## config.mk

```make
export PLATFORM = ihp-sg13g2
export DESIGN_NAME = move_validator_flat
export DESIGN_NICKNAME = d
export VERILOG_FILES = /design/src/rtl/othello_pkg.sv /design/src/rtl/move_validator_if.sv /design/src/rtl/move_validator_board_step.sv /design/src/rtl/move_validator.sv /design/src/flat_wrapper.sv
export SDC_FILE = /design/constraint.sdc
export NUM_CORES = 1
export LEC_CHECK = 0
export BUFFER_PORTS_ARGS = -buffer_cell sg13g2_buf_1
export CORE_MARGIN = 22
export CORE_UTILIZATION = 47
export DETAILED_ROUTE_END_ITERATION = 7
export PLACE_DENSITY_LB_ADDON = 0.08
export SLEW_MARGIN = 25
export SYNTH_ARGS = -nofsm -noshare
export SYNTH_HDL_FRONTEND = slang
export SYNTH_SLANG_ARGS = --single-unit
```

## constraint.sdc

```tcl
create_clock -name clock -period 2.9 [get_ports clock]
set_input_delay 0.29 -clock clock [delete_from_list [all_inputs] [get_ports clock]]
set_output_delay 0.29 -clock clock [all_outputs]
set_load 0.02 [all_outputs]
```

## src/rtl/othello_pkg.sv

```systemverilog
// Shared Othello definitions: cell encodings, board geometry, direction
// delta tables and the move_validator state encodings.
package othello_pkg;

    localparam int BOARD_DIM = 8;
    localparam int COORD_W   = 3;
    localparam int CELL_W    = 2;

    localparam logic [CELL_W-1:0] CELL_EMPTY = 2'b00;
    localparam logic [CELL_W-1:0] CELL_BLACK = 2'b01;
    localparam logic [CELL_W-1:0] CELL_WHITE = 2'b10;

    // Two-bit signed deltas packed dir7..dir0; dir order is
    // (-1,-1) (0,-1) (1,-1) (-1,0) (1,0) (-1,1) (0,1) (1,1).
    localparam logic [15:0] DX_TABLE = 16'b01_00_11_01_11_01_00_11;
    localparam logic [15:0] DY_TABLE = 16'b01_01_01_00_00_11_11_11;

    localparam int STATE_W = 4;
    localparam logic [STATE_W-1:0] S_IDLE     = 4'd0;
    localparam logic [STATE_W-1:0] S_RD_TGT   = 4'd1;
    localparam logic [STATE_W-1:0] S_CHK_TGT  = 4'd2;
    localparam logic [STATE_W-1:0] S_DIR_INIT = 4'd3;
    localparam logic [STATE_W-1:0] S_STEP_RD  = 4'd4;
    localparam logic [STATE_W-1:0] S_STEP_CHK = 4'd5;
    localparam logic [STATE_W-1:0] S_FLIP     = 4'd6;
    localparam logic [STATE_W-1:0] S_NEXT_DIR = 4'd7;
    localparam logic [STATE_W-1:0] S_PLACE    = 4'd8;
    localparam logic [STATE_W-1:0] S_ACK      = 4'd9;
    localparam logic [STATE_W-1:0] S_REJECT   = 4'd10;
    localparam logic [STATE_W-1:0] S_HOLD     = 4'd11;

    function automatic logic [1:0] dir_dx(input logic [2:0] dir);
        return DX_TABLE[{dir, 1'b0} +: 2];
    endfunction

    function automatic logic [1:0] dir_dy(input logic [2:0] dir);
        return DY_TABLE[{dir, 1'b0} +: 2];
    endfunction

    // Reserved encoding 11 counts as empty.
    function automatic logic cell_occupied(input logic [CELL_W-1:0] c);
        return (c == CELL_BLACK) || (c == CELL_WHITE);
    endfunction

endpackage

```

## src/rtl/move_validator_if.sv

```systemverilog
// Controller / board-RAM bus of move_validator.
// Handshake: new_move is a level request carrying player/move_x/move_y;
// the validator holds busy high while working and answers with exactly one
// single-cycle pulse, ack (move committed) or invalid (rejected). It will
// not start another move until new_move drops or the coordinates change.
// Board RAM: rd_data returns the cell at rd_addr one cycle later; a write
// happens on every cycle wr_en is high.
interface move_validator_if;
    import othello_pkg::*;

    logic                   new_move;
    logic                   player;
    logic [COORD_W-1:0]     move_x;
    logic [COORD_W-1:0]     move_y;
    logic [2*COORD_W-1:0]   rd_addr;
    logic [CELL_W-1:0]      rd_data;
    logic                   wr_en;
    logic [2*COORD_W-1:0]   wr_addr;
    logic [CELL_W-1:0]      wr_data;
    logic                   busy;
    logic                   ack;
    logic                   invalid;

    modport master (
        output new_move, player, move_x, move_y, rd_data,
        input  rd_addr, wr_en, wr_addr, wr_data, busy, ack, invalid
    );

    modport slave (
        input  new_move, player, move_x, move_y, rd_data,
        output rd_addr, wr_en, wr_addr, wr_data, busy, ack, invalid
    );

endinterface

```

## src/rtl/move_validator_board_step.sv

```systemverilog
// board_step: one step from (x,y) along direction dir, with an
// off-board flag. Since 2**COORD_W == BOARD_DIM, leaving the board in
// either direction shows up as the carry/borrow bit of the widened sum.
module board_step
    import othello_pkg::*;
(
    input  logic [COORD_W-1:0] x_i,
    input  logic [COORD_W-1:0] y_i,
    input  logic [2:0]         dir_i,
    output logic [COORD_W-1:0] nx_o,
    output logic [COORD_W-1:0] ny_o,
    output logic               oob_o
);

    logic [1:0]       dx;
    logic [1:0]       dy;
    logic [COORD_W:0] sum_x;
    logic [COORD_W:0] sum_y;

    // Sign-extend the delta and add it to the zero-extended coordinate.
    always_comb begin
        dx    = dir_dx(dir_i);
        dy    = dir_dy(dir_i);
        sum_x = {1'b0, x_i} + {{(COORD_W-1){dx[1]}}, dx};
        sum_y = {1'b0, y_i} + {{(COORD_W-1){dy[1]}}, dy};
        nx_o  = sum_x[COORD_W-1:0];
        ny_o  = sum_y[COORD_W-1:0];
        oob_o = sum_x[COORD_W] | sum_y[COORD_W];
    end

endmodule

```

## src/rtl/move_validator.sv

```systemverilog
// move_validator: checks one Othello move against the board RAM, flips
// the captured discs direction by direction, places the new disc and
// pulses ack, or pulses invalid with the board untouched.
// Optional build macro FLIP_COUNT_EN adds the flip_count output.
module move_validator
    import othello_pkg::*;
(
    input  logic                 clock,
    input  logic                 reset,
    move_validator_if.slave      bus,
    output logic [STATE_W-1:0]   dbg_state_o
`ifdef FLIP_COUNT_EN
    ,
    output logic [2*COORD_W-1:0] flip_count
`endif
);

    logic [STATE_W-1:0] state_q, state_d;
    logic [CELL_W-1:0]  colour_q, colour_d;
    logic [COORD_W-1:0] tgt_x_q, tgt_x_d, tgt_y_q, tgt_y_d;
    logic [COORD_W-1:0] cur_x_q, cur_x_d, cur_y_q, cur_y_d;
    logic [2:0]         dir_q, dir_d;
    logic [COORD_W-1:0] run_len_q, run_len_d;
    logic [COORD_W-1:0] flip_cnt_q, flip_cnt_d;
    logic               any_flip_q, any_flip_d;

    logic [COORD_W-1:0] step_x, step_y;
    logic               step_oob;
    logic [CELL_W-1:0]  opp_colour;

    logic [2*COORD_W-1:0] rd_addr, wr_addr;
    logic                 wr_en;
    logic [CELL_W-1:0]    wr_data;

    // One step from the current cursor; serves both the scan and the flips.
    board_step u_step (
        .x_i   (cur_x_q),
        .y_i   (cur_y_q),
        .dir_i (dir_q),
        .nx_o  (step_x),
        .ny_o  (step_y),
        .oob_o (step_oob)
    );

    assign opp_colour = colour_q ^ 2'b11;

    // Next-state and RAM strobes for the scan/flip sequencer.
    always_comb begin
        state_d    = state_q;
        colour_d   = colour_q;
        tgt_x_d    = tgt_x_q;
        tgt_y_d    = tgt_y_q;
        cur_x_d    = cur_x_q;
        cur_y_d    = cur_y_q;
        dir_d      = dir_q;
        run_len_d  = run_len_q;
        flip_cnt_d = flip_cnt_q;
        any_flip_d = any_flip_q;
        rd_addr    = '0;
        wr_en      = 1'b0;
        wr_addr    = '0;
        wr_data    = '0;
        case (state_q)
            S_IDLE: begin
                if (bus.new_move) begin
                    colour_d = {1'b0, bus.player} + 2'd1;
                    tgt_x_d  = bus.move_x;
                    tgt_y_d  = bus.move_y;
                    state_d  = S_RD_TGT;
                end
            end
            S_RD_TGT: begin
                rd_addr = {tgt_y_q, tgt_x_q};
                state_d = S_CHK_TGT;
            end
            S_CHK_TGT: begin
                if (cell_occupied(bus.rd_data)) begin
                    state_d = S_REJECT;
                end else begin
                    dir_d      = '0;
                    any_flip_d = 1'b0;
                    state_d    = S_DIR_INIT;
                end
            end
            S_DIR_INIT: begin
                run_len_d = '0;
                cur_x_d   = tgt_x_q;
                cur_y_d   = tgt_y_q;
                state_d   = S_STEP_RD;
            end
            S_STEP_RD: begin
                if (step_oob) begin
                    state_d = S_NEXT_DIR;
                end else begin
                    rd_addr = {step_y, step_x};
                    cur_x_d = step_x;
                    cur_y_d = step_y;
                    state_d = S_STEP_CHK;
                end
            end
            S_STEP_CHK: begin
                if (bus.rd_data == opp_colour) begin
                    run_len_d = run_len_q + COORD_W'(1);
                    state_d   = S_STEP_RD;
                end else if (bus.rd_data == colour_q && run_len_q != '0) begin
                    flip_cnt_d = run_len_q;
                    cur_x_d    = tgt_x_q;
                    cur_y_d    = tgt_y_q;
                    state_d    = S_FLIP;
                end else begin
                    state_d = S_NEXT_DIR;
                end
            end
            S_FLIP: begin
                wr_en      = 1'b1;
                wr_addr    = {step_y, step_x};
                wr_data    = colour_q;
                cur_x_d    = step_x;
                cur_y_d    = step_y;
                flip_cnt_d = flip_cnt_q - COORD_W'(1);
                if (flip_cnt_q == COORD_W'(1)) begin
                    any_flip_d = 1'b1;
                    state_d    = S_NEXT_DIR;
                end
            end
            S_NEXT_DIR: begin
                if (dir_q != 3'd7) begin
                    dir_d   = dir_q + 3'd1;
                    state_d = S_DIR_INIT;
                end else if (any_flip_q) begin
                    state_d = S_PLACE;
                end else begin
                    state_d = S_REJECT;
                end
            end
            S_PLACE: begin
                wr_en   = 1'b1;
                wr_addr = {tgt_y_q, tgt_x_q};
                wr_data = colour_q;
                state_d = S_ACK;
            end
            S_ACK:    state_d = S_HOLD;
            S_REJECT: state_d = S_HOLD;
            S_HOLD: begin
                if (!bus.new_move || bus.move_x != tgt_x_q || bus.move_y != tgt_y_q) begin
                    state_d = S_IDLE;
                end
            end
            default:  state_d = S_IDLE;
        endcase
    end

    // State and working registers; reset aborts any move in progress.
    always_ff @(posedge clock or negedge reset) begin
        if (!reset) begin
            state_q    <= S_IDLE;
            colour_q   <= '0;
            tgt_x_q    <= '0;
            tgt_y_q    <= '0;
            cur_x_q    <= '0;
            cur_y_q    <= '0;
            dir_q      <= '0;
            run_len_q  <= '0;
            flip_cnt_q <= '0;
            any_flip_q <= 1'b0;
        end else begin
            state_q    <= state_d;
            colour_q   <= colour_d;
            tgt_x_q    <= tgt_x_d;
            tgt_y_q    <= tgt_y_d;
            cur_x_q    <= cur_x_d;
            cur_y_q    <= cur_y_d;
            dir_q      <= dir_d;
            run_len_q  <= run_len_d;
            flip_cnt_q <= flip_cnt_d;
            any_flip_q <= any_flip_d;
        end
    end

`ifdef FLIP_COUNT_EN
    logic [2*COORD_W-1:0] flip_count_q;

    // Running total of flip writes, cleared when a move starts.
    always_ff @(posedge clock or negedge reset) begin
        if (!reset) begin
            flip_count_q <= '0;
        end else if (state_q == S_IDLE && bus.new_move) begin
            flip_count_q <= '0;
        end else if (state_q == S_FLIP) begin
            flip_count_q <= flip_count_q + (2*COORD_W)'(1);
        end
    end

    assign flip_count = flip_count_q;
`endif

    assign bus.rd_addr = rd_addr;
    assign bus.wr_en   = wr_en;
    assign bus.wr_addr = wr_addr;
    assign bus.wr_data = wr_data;
    assign bus.busy    = (state_q != S_IDLE);
    assign bus.ack     = (state_q == S_ACK);
    assign bus.invalid = (state_q == S_REJECT);
    assign dbg_state_o = state_q;

endmodule

```

## src/flat_wrapper.sv

```systemverilog
// flat-port wrapper written by rule: the top's interface ports become plain ports
module move_validator_flat import othello_pkg::*;
  (clock, reset, dbg_state_o, bus_new_move, bus_player, bus_move_x, bus_move_y, bus_rd_data, bus_rd_addr, bus_wr_en, bus_wr_addr, bus_wr_data, bus_busy, bus_ack, bus_invalid);
  move_validator_if bus_i ();
  input  logic clock;
  input  logic reset;
  output logic [STATE_W-1:0] dbg_state_o;
  input wire logic [$bits(bus_i.new_move)-1:0] bus_new_move;
  input wire logic [$bits(bus_i.player)-1:0] bus_player;
  input wire logic [$bits(bus_i.move_x)-1:0] bus_move_x;
  input wire logic [$bits(bus_i.move_y)-1:0] bus_move_y;
  input wire logic [$bits(bus_i.rd_data)-1:0] bus_rd_data;
  output wire logic [$bits(bus_i.rd_addr)-1:0] bus_rd_addr;
  output wire logic [$bits(bus_i.wr_en)-1:0] bus_wr_en;
  output wire logic [$bits(bus_i.wr_addr)-1:0] bus_wr_addr;
  output wire logic [$bits(bus_i.wr_data)-1:0] bus_wr_data;
  output wire logic [$bits(bus_i.busy)-1:0] bus_busy;
  output wire logic [$bits(bus_i.ack)-1:0] bus_ack;
  output wire logic [$bits(bus_i.invalid)-1:0] bus_invalid;
  assign bus_i.new_move = bus_new_move;
  assign bus_i.player = bus_player;
  assign bus_i.move_x = bus_move_x;
  assign bus_i.move_y = bus_move_y;
  assign bus_i.rd_data = bus_rd_data;
  assign bus_rd_addr = bus_i.rd_addr;
  assign bus_wr_en = bus_i.wr_en;
  assign bus_wr_addr = bus_i.wr_addr;
  assign bus_wr_data = bus_i.wr_data;
  assign bus_busy = bus_i.busy;
  assign bus_ack = bus_i.ack;
  assign bus_invalid = bus_i.invalid;
  move_validator u_core (.clock(clock), .reset(reset), .bus(bus_i), .dbg_state_o(dbg_state_o));
endmodule
```

==> results of run 1 <==
==> layout by cell type (no fill, tap or decap), drive strengths merged, types with 4 or more instances in the layout <==
| cell type | netlist | layout |
|---|---|---|
| buf | 11 | 56 |
| o21ai | 34 | 34 |
| nor2 | 29 | 29 |
| dfrbpq | 28 | 28 |
| nand2 | 23 | 23 |
| inv | 17 | 17 |
| mux2 | 16 | 16 |
| a21oi | 13 | 13 |
| xnor2 | 12 | 12 |
| a22oi | 10 | 10 |
| nor3 | 10 | 10 |
| nand2b | 10 | 10 |
| xor2 | 8 | 8 |
| and2 | 6 | 6 |
| nand3 | 6 | 6 |
| nand3b | 5 | 5 |
| nor4 | 4 | 4 |
| nor2b | 4 | 4 |
| nand4 | 4 | 4 |
==> state kept, by name, summed over array words and instances (netlist names) <==
name	count
u_core.cur_x_q	3
u_core.any_flip_q	1
u_core.cur_y_q	3
u_core.tgt_y_q	3
u_core.dir_q	3
u_core.tgt_x_q	3
u_core.flip_cnt_q	3
u_core.run_len_q	3
u_core.colour_q	2
u_core.dbg_state_o	4
==> cells by family after synthesis <==
group                  Yosys count  share of synthesized area, %
buffers and inverters           28                          7.88
XOR/XNOR                        20                          7.50
AND/OR/NAND/NOR                111                          25.7
flip-flops                      28                          35.4
AO/OA/AOI/OAI                   63                          15.9
multiplexers                    16                          7.50
==> area by class of cell <==
| cell class | count | area share [%] |
|---|---|---|
| flip-flops and latches | 28 | 33.5 |
| inverters | 17 | 2.26 |
| repair buffers | 51 | 9.03 |
| clock buffers | 5 | 1.77 |
| multi-input cells | 210 | 53.5 |
==> how the worst max path moves through the flow <==
| stage | startpoint | end | slack (ps) | cells after the start |
|---|---|---|---|---|
| global route | u_core.dir_q[2] | bus_rd_addr[2] | 810 | 9 |
| detailed placement | u_core.dir_q[2] | bus_rd_addr[2] | 1170 | 9 |
| global placement | u_core.dir_q[2] | bus_rd_addr[2] | 1190 | 9 |
| finish | u_core.dir_q[2] | bus_rd_addr[2] | 930 | 9 |
| CTS | u_core.dir_q[2] | bus_rd_addr[2] | 930 | 9 |
| floorplan | u_core.dbg_state_o[3] | bus_wr_data[0] | 1510 | 6 |
==> worst min-delay path, cell delays in order <==
cell and delay [ps]:
buf_1 50, inv_1 40, o21ai_1 60
==> per-layer routing <==
layer | share of wire [%] | wire, um
Metal5 | 0 | 0
Metal4 | 1.6 | 116
Metal3 | 42 | 3100
Metal2 | 56 | 4130
==> power by group <==
part	switching [mW]	total (mW)	internal [mW]
clock	0.0800	0.144	0.0639
combinational	0.628	1.09	0.460
sequential	0.139	0.915	0.776
total	0.847	2.15	1.30
==> summary.md, run 1 <==
| Metric | Value |
|---|---|
| Post-Place Cells | `306` |
| Vias per cell | `6.22` |
| CP Class | `reg2out` |
| Reg-to-reg slack, setup | `1290 ps` |
| Routed via count | `1934` |
| Relative slew margins | `83.5%` |
| Crit path DAT | `1680 ps` |
| Place WS | `1170 ps` |
| Drt initial violations | `96` |
| Crit path launch type | `flop` |
| Max-fanout violation count | `0` |
| Hold_buf cts | `0` |
| Register clock-pin slew on the reported worst setup and hold paths | `50 ps` |
| Vias in the first global route | `1945` |
| Global Route Metal3 Usage | `8.78%` |
| Hold path start | `bus_player` |
| Top cell type's share of synthesized area | `35.4%` |
| Worst R2R Path Depth | `8` |
| Synthesized Nets | `278` |
| DP Area | `0.00403 mm^2` |
| Quantity of gates resized following cts | `0` |
| Area of the multi-input gates | `0.00219 mm^2` |
| Reg area | `0.00137 mm^2` |
| Leak pwr | `245 nW` |
| Post-CTS Setup Bufs | `0` |
| Global-route wire length before repair | `12000 um` |
| Hold EP | `u_core.colour_q[1]` |
| IO buf count | `33` |
| Slowest cell on crit path | `a221oi_1` |
| GRT Max-Usage Layer | `Metal2` |
| Clock Path Buffers | `2` |
| Data required time at the worst endpoint | `2610 ps` |
| I/O pins | `34` |
| Hold Path Class | `in2reg` |
| Main synth FF type | `dfrbpq_1` |
| Final global-route overflow total | `0` |
| Hold_ws | `274 ps` |
| Die area | `0.0182 mm^2` |
| Initial antenna violation count | `0` |
| Reg2reg end | `u_core.cur_y_q[1]` |
| Worst-margin pin slew | `415 ps` |
| Final worst path period share | `68.0%` |
| Status | `completed` |
| P per Cell Area | `524 mW/mm^2` |
| Crit Path Max Fanout | `8` |
| Synth Cell Area | `0.00387 mm^2` |
| Count leader, synth | `o21ai_1` |
| Antenna cells | `0` |
| CTS sink cnt | `28` |
| Yosys cell types | `34` |
| Largest net degree at the start of global routing | `9` |
| Avg Cell Area, Syn | `14.5 um^2` |
| Detailed placement HPWL | `5980 um` |
| Critical path's largest stage delay | `240 ps` |
| Most frequent cells after synthesis | `o21ai_1, dfrbpq_1, nor2_1` |
| Core footprint | `0.00785 mm^2` |
| Setup ws final | `929 ps` |
| Worst Skew | `4.71 ps` |
| Non-Filler Instances | `311` |
| Grt Metal4 use | `0%` |
| CP Buf/Inv Count | `5` |
| Cell family with most CP delay | `buffers and inverters` |
| H-tree depth | `2` |
| GRT Overall Usage | `5.82%` |
| TNS Setup | `0 ps` |
| Most used cell, CP | `buf_1` |
| Well Taps | `0` |
| Skew-Pair Late Insertion Delay | `200 ps` |
| Fillers | `481` |
| CP cell instances | `buf_1 > buf_1 > inv_1 > and2_1 > a221oi_1 > xnor2_1 > inv_1 > o21ai_1 > buf_1` |
| PnR Total Power | `2.15 mW` |
| Seq/Total Area, Yosys | `35.4%` |
| CTS tree | `done` |
| Nets | `325` |
| Fmax | `0.507 GHz` |
| GP Congestion | `0.504` |
| Final setup viols | `0` |
| Die width | `135 um` |
| Area contributors post-synth | `dfrbpq_1, o21ai_1, mux2_1` |
| Yosys warning total | `1` |
| Syn Inst Count | `266` |
| First drt pass iteration count | `4` |
| Root Driver | `buf_4` |
| Die H | `135 um` |
| Avg WL per Cell | `23.6 um` |
| WL final | `7350 um` |
| Count of cells along the worst hold path | `3` |
| Max cap viols | `0` |
| Starting Density | `49.3%` |
| Final Hold Violating Endpoints | `0` |
| #FFs+latches synth | `28` |
| Yosys top cell by area | `dfrbpq_1` |
| Critical R2R Launch | `u_core.dir_q[2]` |
| Max VDD drop | `2.26 mV` |
| Final Critical Period | `1970 ps` |
| CP Capture Type | `output pin` |
| Final antenna-violating net count | `0` |
| Unrepaired setup endpoints after global routing | `no` |
| Metal2 usage | `15.3%` |
| P&R area growth vs syn | `5.95%` |
| # DRC | `0` |
| Final core utilization | `52.3%` |
| Rows | `23` |
| Fraction of layout cells with a size suffix above 1 | `3.54%` |
| Max-slew violations | `0` |
| Fin area | `0.00410 mm^2` |
| CTS Buf Count | `5` |
No activity file was read; power rests on OpenSTA's default activity.
==> run 2, diff against run 1 <==
- ABC_AREA: unset -> 1
- clock period: 2.9 -> 1.7 ns (I/O delays scaled with it)
==> summary.md, run 2 <==
| Metric | Value |
|---|---|
| Switch share | `40.3% (was 39.4%)` |
| IO buf count | `33 (unchanged)` |
| Syn Inst Count | `288 (was 266)` |
| Top cell type's share of synthesized area | `38.3% (was 35.4%)` |
| Internal power | `2.02 mW (was 1.30 mW)` |
| Well Taps | `0 (unchanged)` |
| Skew-Pair Late Insertion Delay | `200 ps (about the same)` |
| P&R area growth vs syn | `11.4% (was 5.95%)` |
| Count leader, synth | `nand2_1 (was o21ai_1)` |
| Worst-margin pin slew | `341 ps (was 415 ps)` |
| I/O pins | `34 (unchanged)` |
| Rows | `22 (was 23)` |
| Place WS | `246 ps (was 1170 ps)` |
| Max-fanout violation count | `0 (unchanged)` |
| Unrepaired setup endpoints after global routing | `no (unchanged)` |
| H-tree depth | `2 (unchanged)` |
| Status | `completed (unchanged)` |
| Clock Path Buffers | `2 (unchanged)` |
| Seq/Total Area, Yosys | `38.3% (was 35.4%)` |
| Non-Filler Instances | `336 (was 311)` |
| GP Congestion | `0.516 (was 0.504)` |
| GRT Overall Usage | `5.99% (was 5.82%)` |
| Final Hold Violating Endpoints | `0 (unchanged)` |
| Post-Place Cells | `326 (was 306)` |
| Core footprint | `0.00722 mm^2 (was 0.00785 mm^2)` |
| P per Cell Area | `848 mW/mm^2 (was 524 mW/mm^2)` |
| Avg WL per Cell | `22.0 um (was 23.6 um)` |
| Crit path launch type | `flop (unchanged)` |
| Crit Path Max Fanout | `6 (was 8)` |
| Synthesized Nets | `300 (was 278)` |
| Most frequent cells after synthesis | `nand2_1, inv_1, o21ai_1 (was o21ai_1, dfrbpq_1, nor2_1)` |
| CP Class | `reg2out (unchanged)` |
| Final worst path period share | `93.5%` |
| Detailed placement HPWL | `6140 um (was 5980 um)` |
| # DRC | `0 (unchanged)` |
| Largest net degree at the start of global routing | `9 (unchanged)` |
| Hold Path Class | `in2reg (unchanged)` |
| Global-route wire length before repair | `11800 um (was 12000 um)` |
| Max cap viols | `0 (unchanged)` |
| Avg Cell Area, Syn | `12.4 um^2 (was 14.5 um^2)` |
| CTS sink cnt | `28 (unchanged)` |
| Max VDD drop | `12.9 mV (was 2.26 mV)` |
| CP Capture Type | `output pin (unchanged)` |
| Data required time at the worst endpoint | `1530 ps (was 2610 ps)` |
| Final setup viols | `0 (unchanged)` |
| CTS Buf Count | `5 (unchanged)` |
| PnR Total Power | `3.38 mW (was 2.15 mW)` |
| Final Critical Period | `1590 ps` |
| Vias per cell | `5.74 (was 6.22)` |
| Final antenna-violating net count | `0 (unchanged)` |
| Max reg flops | `4 (unchanged)` |
| Crit path DAT | `1420 ps (was 1680 ps)` |
| Root Driver | `buf_4 (unchanged)` |
| Die area | `0.0172 mm^2 (was 0.0182 mm^2)` |
| Synth Cell Area | `0.00358 mm^2 (was 0.00387 mm^2)` |
| Fraction of layout cells with a size suffix above 1 | `11.0% (was 3.54%)` |
| Final global-route overflow total | `0 (unchanged)` |
| Worst Skew | `7.87 ps (was 4.71 ps)` |
| Yosys cell types | `27 (was 34)` |
| Comb power frac | `48.8% (was 50.7%)` |
| Yosys top cell by area | `dfrbpq_1 (unchanged)` |
| Commonest non-fill, non-tap cell in the layout | `nand2_1 (was buf_1)` |
| Fmax | `0.629 GHz` |
| Nets | `350 (was 325)` |
| Sequential share of power | `43.9% (was 42.6%)` |
| Antenna cells | `0 (unchanged)` |
| Routed via count | `1930 (was 1934)` |
| Final core utilization | `55.2% (was 52.3%)` |
| WL final | `7400 um (was 7350 um)` |
| Commonest non-fill, non-tap cells in the layout | `nand2_1, inv_1, buf_1, o21ai_1, dfrbpq_1 (was buf_1, o21ai_1, dfrbpq_1, nor2_1, nand2_1)` |
| Die width | `131 um (was 135 um)` |
| NetSw | `1.36 mW (was 0.847 mW)` |
| Max-slew violations | `0 (unchanged)` |
| Leak pwr | `214 nW (was 245 nW)` |
| Initial antenna violation count | `0 (unchanged)` |
| Relative slew margins | `86.4% (was 83.5%)` |
| #FFs+latches synth | `28 (unchanged)` |
| CTS tree | `done (unchanged)` |
| Clock power share | `7.3% (was 6.7%)` |
| Area contributors post-synth | `dfrbpq_1, nand2_1, o21ai_1 (was dfrbpq_1, o21ai_1, mux2_1)` |
| TNS Setup | `0 ps (unchanged)` |
| Setup ws final | `111 ps (was 929 ps)` |
| Drt initial violations | `61 (was 96)` |
| Starting Density | `49.6% (was 49.3%)` |
| Die H | `131 um (was 135 um)` |
| First drt pass iteration count | `5 (was 4)` |
| Register clock-pin slew on the reported worst setup and hold paths | `50 ps (about the same)` |
| Vias in the first global route | `1978 (was 1945)` |
| Yosys warning total | `1 (unchanged)` |
| Main synth FF type | `dfrbpq_1 (unchanged)` |
==> run 2: changes by cell type in the layout (fill, tap and decap cells not counted), moves of 6 or more <==
cell / previous run / this run
nand2_1: 22 / 63
inv_1: 17 / 38
nand3_1: 6 / 25
mux2_1: 16 / 2
buf_1: 51 / 38
nand2_2: 1 / 12
buf_2: 0 / 6
xor2_1: 8 / 2
==> run 2: logic make-up (layout without fill, tap and decap cells) <==
kind of cell              Yosys count  count (layout)  synth area share (%)
and+or+nand+nor                   152             152                  35.3
xor gates and xnor gates           13              13                  5.27
AOI/OAI and AO/OA                  48              48                  12.6
buffers and inverters              45              93                  7.50
muxes                               2               2                  1.01
DFF                                28              28                  38.3
==> run 2: stage by stage <==
stage | hold WS [ps] | cell area (um^2)
after floorplan | 242 | 3580
after global placement | 280 | 3860
after detailed placement | 281 | 3860
after CTS | 123 | 3930
after global routing | 133 | 3990
final | 126 | 3990
==> run 2: final timing paths <==
path / from / to / slack, ps / cells past startpoint
setup / recovery: u_core.dir_q[2] / bus_rd_addr[2] / 110 / 12
hold / removal: bus_player / u_core.colour_q[0] / 130 / 2
setup reg to reg: u_core.dbg_state_o[0] / u_core.flip_cnt_q[1] / 330 / 6
hold reg to reg: u_core.cur_y_q[0] / u_core.cur_y_q[0] / 290 / 2
max in group asynchronous: reset / u_core.flip_cnt_q[2] / 1090 / 2
min in group asynchronous: reset / u_core.tgt_y_q[0] / 320 / 1
==> run 2: layout make-up <==
type                       count  area (um^2)
fill                         443         3230
multi-input combinational    215         1950
sequential                    28         1380
timing repair buffer          44          330
inverter                      44          261
clock buffer                   5         72.6
==> run 2: what timing repair did <==
action                                  CTS  global route
resized for setup                         0            11
hold buffers                              0             0
endpoints found under the setup margin    0             8
setup buffers                             0             5
==> run 2: worst max-delay path, cell delays in order (launching register included) <==
cell and delay (ps):
dfrbpq_1 230, inv_4 50, nand2_2 100, xnor2_1 160, nand2_2 90, nand2_2 50, nand2_2 50, nand2_2 30
nand2_2 80, nor2b_2 110, nand2_1 100, o21ai_1 60, buf_2 130
==> run 2: power by group through the flow <==
stage	Clock [mW]	Sequential [mW]	Combinational, mW
6_report	0.247	1.48	1.65
5_1_grt	0.276	1.52	1.86
4_1_cts	0.255	1.48	1.61
3_5_place_dp	0	1.50	1.60
3_3_place_gp	0	1.49	1.59
2_1_floorplan	0	1.47	1.19
==> run 2: layer usage <==
layer | global-route usage, % | routed length (um) | vias up | part of all wire, %
Metal5 | 0 | 33 | - | 0.45
Metal4 | 0 | 73 | 6 | 0.99
Metal3 | 10.8 | 3620 | 17 | 49
Metal2 | 13.4 | 3680 | 853 | 50
Metal1 | - | - | 1054 | -
==> run 3, diff against run 2 <==
- ABC_CLOCK_PERIOD_IN_PS: unset -> 1700
- CORE_UTILIZATION: 47 -> 45
==> summary.md, run 3 (synthesized netlist as in run 2, its figures left out) <==
| Metric | Value |
|---|---|
| CTS Buf Count | `5 (unchanged)` |
| Data required time at the worst endpoint | `1530 ps (about the same)` |
| P&R area growth vs syn | `12.4% (was 11.4%)` |
| Nets | `354 (was 350)` |
| Clock Path Buffers | `2 (unchanged)` |
| Status | `completed (unchanged)` |
| Relative slew margins | `87.0% (was 86.4%)` |
| WL final | `7550 um (was 7400 um)` |
| Leak pwr | `243 nW (was 214 nW)` |
| Worst-margin pin slew | `326 ps (was 341 ps)` |
| Crit path launch type | `flop (unchanged)` |
| CP cell instances | `inv_1 > nand2_2 > nand3_1 > nand2_2 > nand2_1 > a21oi_1 > xnor2_1 > nand2_1 > o21ai_1 > buf_2 (was inv_4 > nand2_2 > xnor2_1 > nand2_2 > nand2_2 > nand2_2 > nand2_2 > nand2_2 > nor2b_2 > nand2_1 > o21ai_1 > buf_2)` |
| Core footprint | `0.00772 mm^2 (was 0.00722 mm^2)` |
| Final worst path period share | `93.4% (was 93.5%)` |
| Vias in the first global route | `1947 (was 1978)` |
| CP Buf/Inv Count | `2 (unchanged)` |
| Critical path's largest stage delay | `210 ps (was 230 ps)` |
| CP Class | `reg2out (unchanged)` |
| Reg2reg end | `u_core.cur_x_q[2] (was u_core.flip_cnt_q[1])` |
| Final global-route overflow total | `0 (unchanged)` |
| TNS Setup | `0 ps (unchanged)` |
| Die area | `0.0177 mm^2 (was 0.0172 mm^2)` |
| Post-Place Cells | `328 (was 326)` |
| Max-fanout violation count | `0 (unchanged)` |
| Final Critical Period | `1590 ps (about the same)` |
| Reg area | `0.00138 mm^2 (about the same)` |
| Max cap viols | `0 (unchanged)` |
| Reg-to-reg slack, setup | `310 ps (was 330 ps)` |
| Fraction of layout cells with a size suffix above 1 | `11.8% (was 11.0%)` |
| Drt initial violations | `102 (was 61)` |
| Final Hold Violating Endpoints | `0 (unchanged)` |
| Count of cells along the worst hold path | `2 (unchanged)` |
| CTS tree | `done (unchanged)` |
| Skew-Pair Late Insertion Delay | `200 ps (about the same)` |
| P per Cell Area | `851 mW/mm^2 (was 848 mW/mm^2)` |
| Commonest non-fill, non-tap cells in the layout | `nand2_1, buf_1, inv_1, o21ai_1 (was nand2_1, inv_1, buf_1, o21ai_1, dfrbpq_1)` |
| Detailed placement HPWL | `6180 um (was 6140 um)` |
| Non-Filler Instances | `340 (was 336)` |
| I/O pins | `34 (unchanged)` |
| GRT Overall Usage | `5.90% (was 5.99%)` |
| Worst R2R Path Depth | `9 (was 6)` |
| Hold Path Class | `in2reg (unchanged)` |
| Well Taps | `0 (unchanged)` |
| Crit Path Max Fanout | `6 (unchanged)` |
| Root Driver | `buf_4 (unchanged)` |
| Crit path DAT | `1420 ps (about the same)` |
| Worst Skew | `3.71 ps (was 7.87 ps)` |
| Starting Density | `46.4% (was 49.6%)` |
| H-tree depth | `2 (unchanged)` |
| CTS sink cnt | `28 (unchanged)` |
| # DRC | `0 (unchanged)` |
| Global-route wire length before repair | `11800 um (about the same)` |
| Initial antenna violation count | `0 (unchanged)` |
| Register clock-pin slew on the reported worst setup and hold paths | `50 ps (about the same)` |
| Antenna cells | `0 (unchanged)` |
| Max reg flops | `4 (unchanged)` |
| Area of the multi-input gates | `0.00195 mm^2 (unchanged)` |
| CP Capture Type | `output pin (unchanged)` |
| Commonest non-fill, non-tap cell in the layout | `nand2_1 (unchanged)` |
| Max VDD drop | `10.9 mV (was 12.9 mV)` |
| Max-slew violations | `0 (unchanged)` |
| Final antenna-violating net count | `0 (unchanged)` |
| Fmax | `0.630 GHz (was 0.629 GHz)` |
| Hold path start | `bus_player (unchanged)` |
| Avg WL per Cell | `22.2 um (was 22.0 um)` |
| Rows | `23 (was 22)` |
| Hold_ws | `107 ps (was 126 ps)` |
| Hold EP | `u_core.colour_q[0] (unchanged)` |
| First drt pass iteration count | `4 (was 5)` |
| Die H | `133 um (was 131 um)` |
| Vias per cell | `5.79 (was 5.74)` |
| Cell family with most CP delay | `simple AND/OR/NAND/NOR gates (unchanged)` |
| Critical R2R Launch | `u_core.dbg_state_o[0] (unchanged)` |
| IO buf count | `33 (unchanged)` |
| Hold_buf cts | `0 (unchanged)` |
| Routed via count | `1967 (was 1930)` |
| Largest net degree at the start of global routing | `9 (unchanged)` |
| Final core utilization | `52.2% (was 55.2%)` |
| Fillers | `483 (was 443)` |
| GP Congestion | `0.522 (was 0.516)` |
| Die width | `133 um (was 131 um)` |
| Unrepaired setup endpoints after global routing | `yes (was no)` |
| Final setup viols | `0 (unchanged)` |
| Slowest cell on crit path | `dfrbpq_2 (was dfrbpq_1)` |
==> run 3: power by group <==
part / switching [mW] / total [mW] / internal (mW)
sequential: 0.167 / 1.48 / 1.31
combinational: 1.09 / 1.70 / 0.611
clock: 0.142 / 0.251 / 0.109
total: 1.40 / 3.43 / 2.03
==> run 3: worst register-to-register path: stages (launching register included) <==
cell and delay, ps:
dfrbpq_1 260, nor2b_1 180, nand2_1 90, o21ai_1 90, nand2b_2 140, nand2_1 110, inv_1 150, nand2_2 130
nand2_1 60, nand2_1 50
==> run 3: area by class of cell <==
class / instances / share of cell area, %
clock buffers: 5 / 1.80
inverters: 44 / 6.49
flip-flops and latches: 28 / 34.2
repair buffers: 48 / 9.01
multi-input cells: 215 / 48.5
==> run 3: per-stage QoR <==
stage                     total power [mW]  worst slack [ps]  instance area (um^2)
final                                 3.43               113                  4030
after global routing                  3.69             -25.5                  4030
after CTS                             3.38              21.8                  3950
after detailed placement              3.12               254                  3870
after global placement                3.12               273                  3870
after floorplan                       2.66               497                  3580
==> run 3: worst max path at each step <==
stage / startpoint / endpoint / slack [ps] / depth (start not counted)
2_1_floorplan: u_core.dbg_state_o[0] / u_core.flip_cnt_q[1] / 500 / 6
3_3_place_gp: u_core.dir_q[0] / bus_rd_addr[2] / 270 / 13
3_5_place_dp: u_core.dir_q[0] / bus_rd_addr[2] / 250 / 13
4_1_cts: u_core.dir_q[0] / bus_rd_addr[2] / 20 / 13
5_1_grt: u_core.dir_q[1] / bus_rd_addr[2] / -30 / 10
6_report: u_core.dir_q[0] / bus_rd_addr[2] / 110 / 10
==> run 3: what timing repair did <==
action                     in CTS  in global routing
setup endpoints to repair       0                  7
setup buffers                   0                  7
resized for setup               0                 13
==> run 3: per-layer routing <==
layer	GRT usage (%)	up-vias	wire length (um)
Metal5	0	-	0
Metal4	0	0	94
Metal3	9.06	27	3290
Metal2	15.3	881	4170
Metal1	-	1059	-
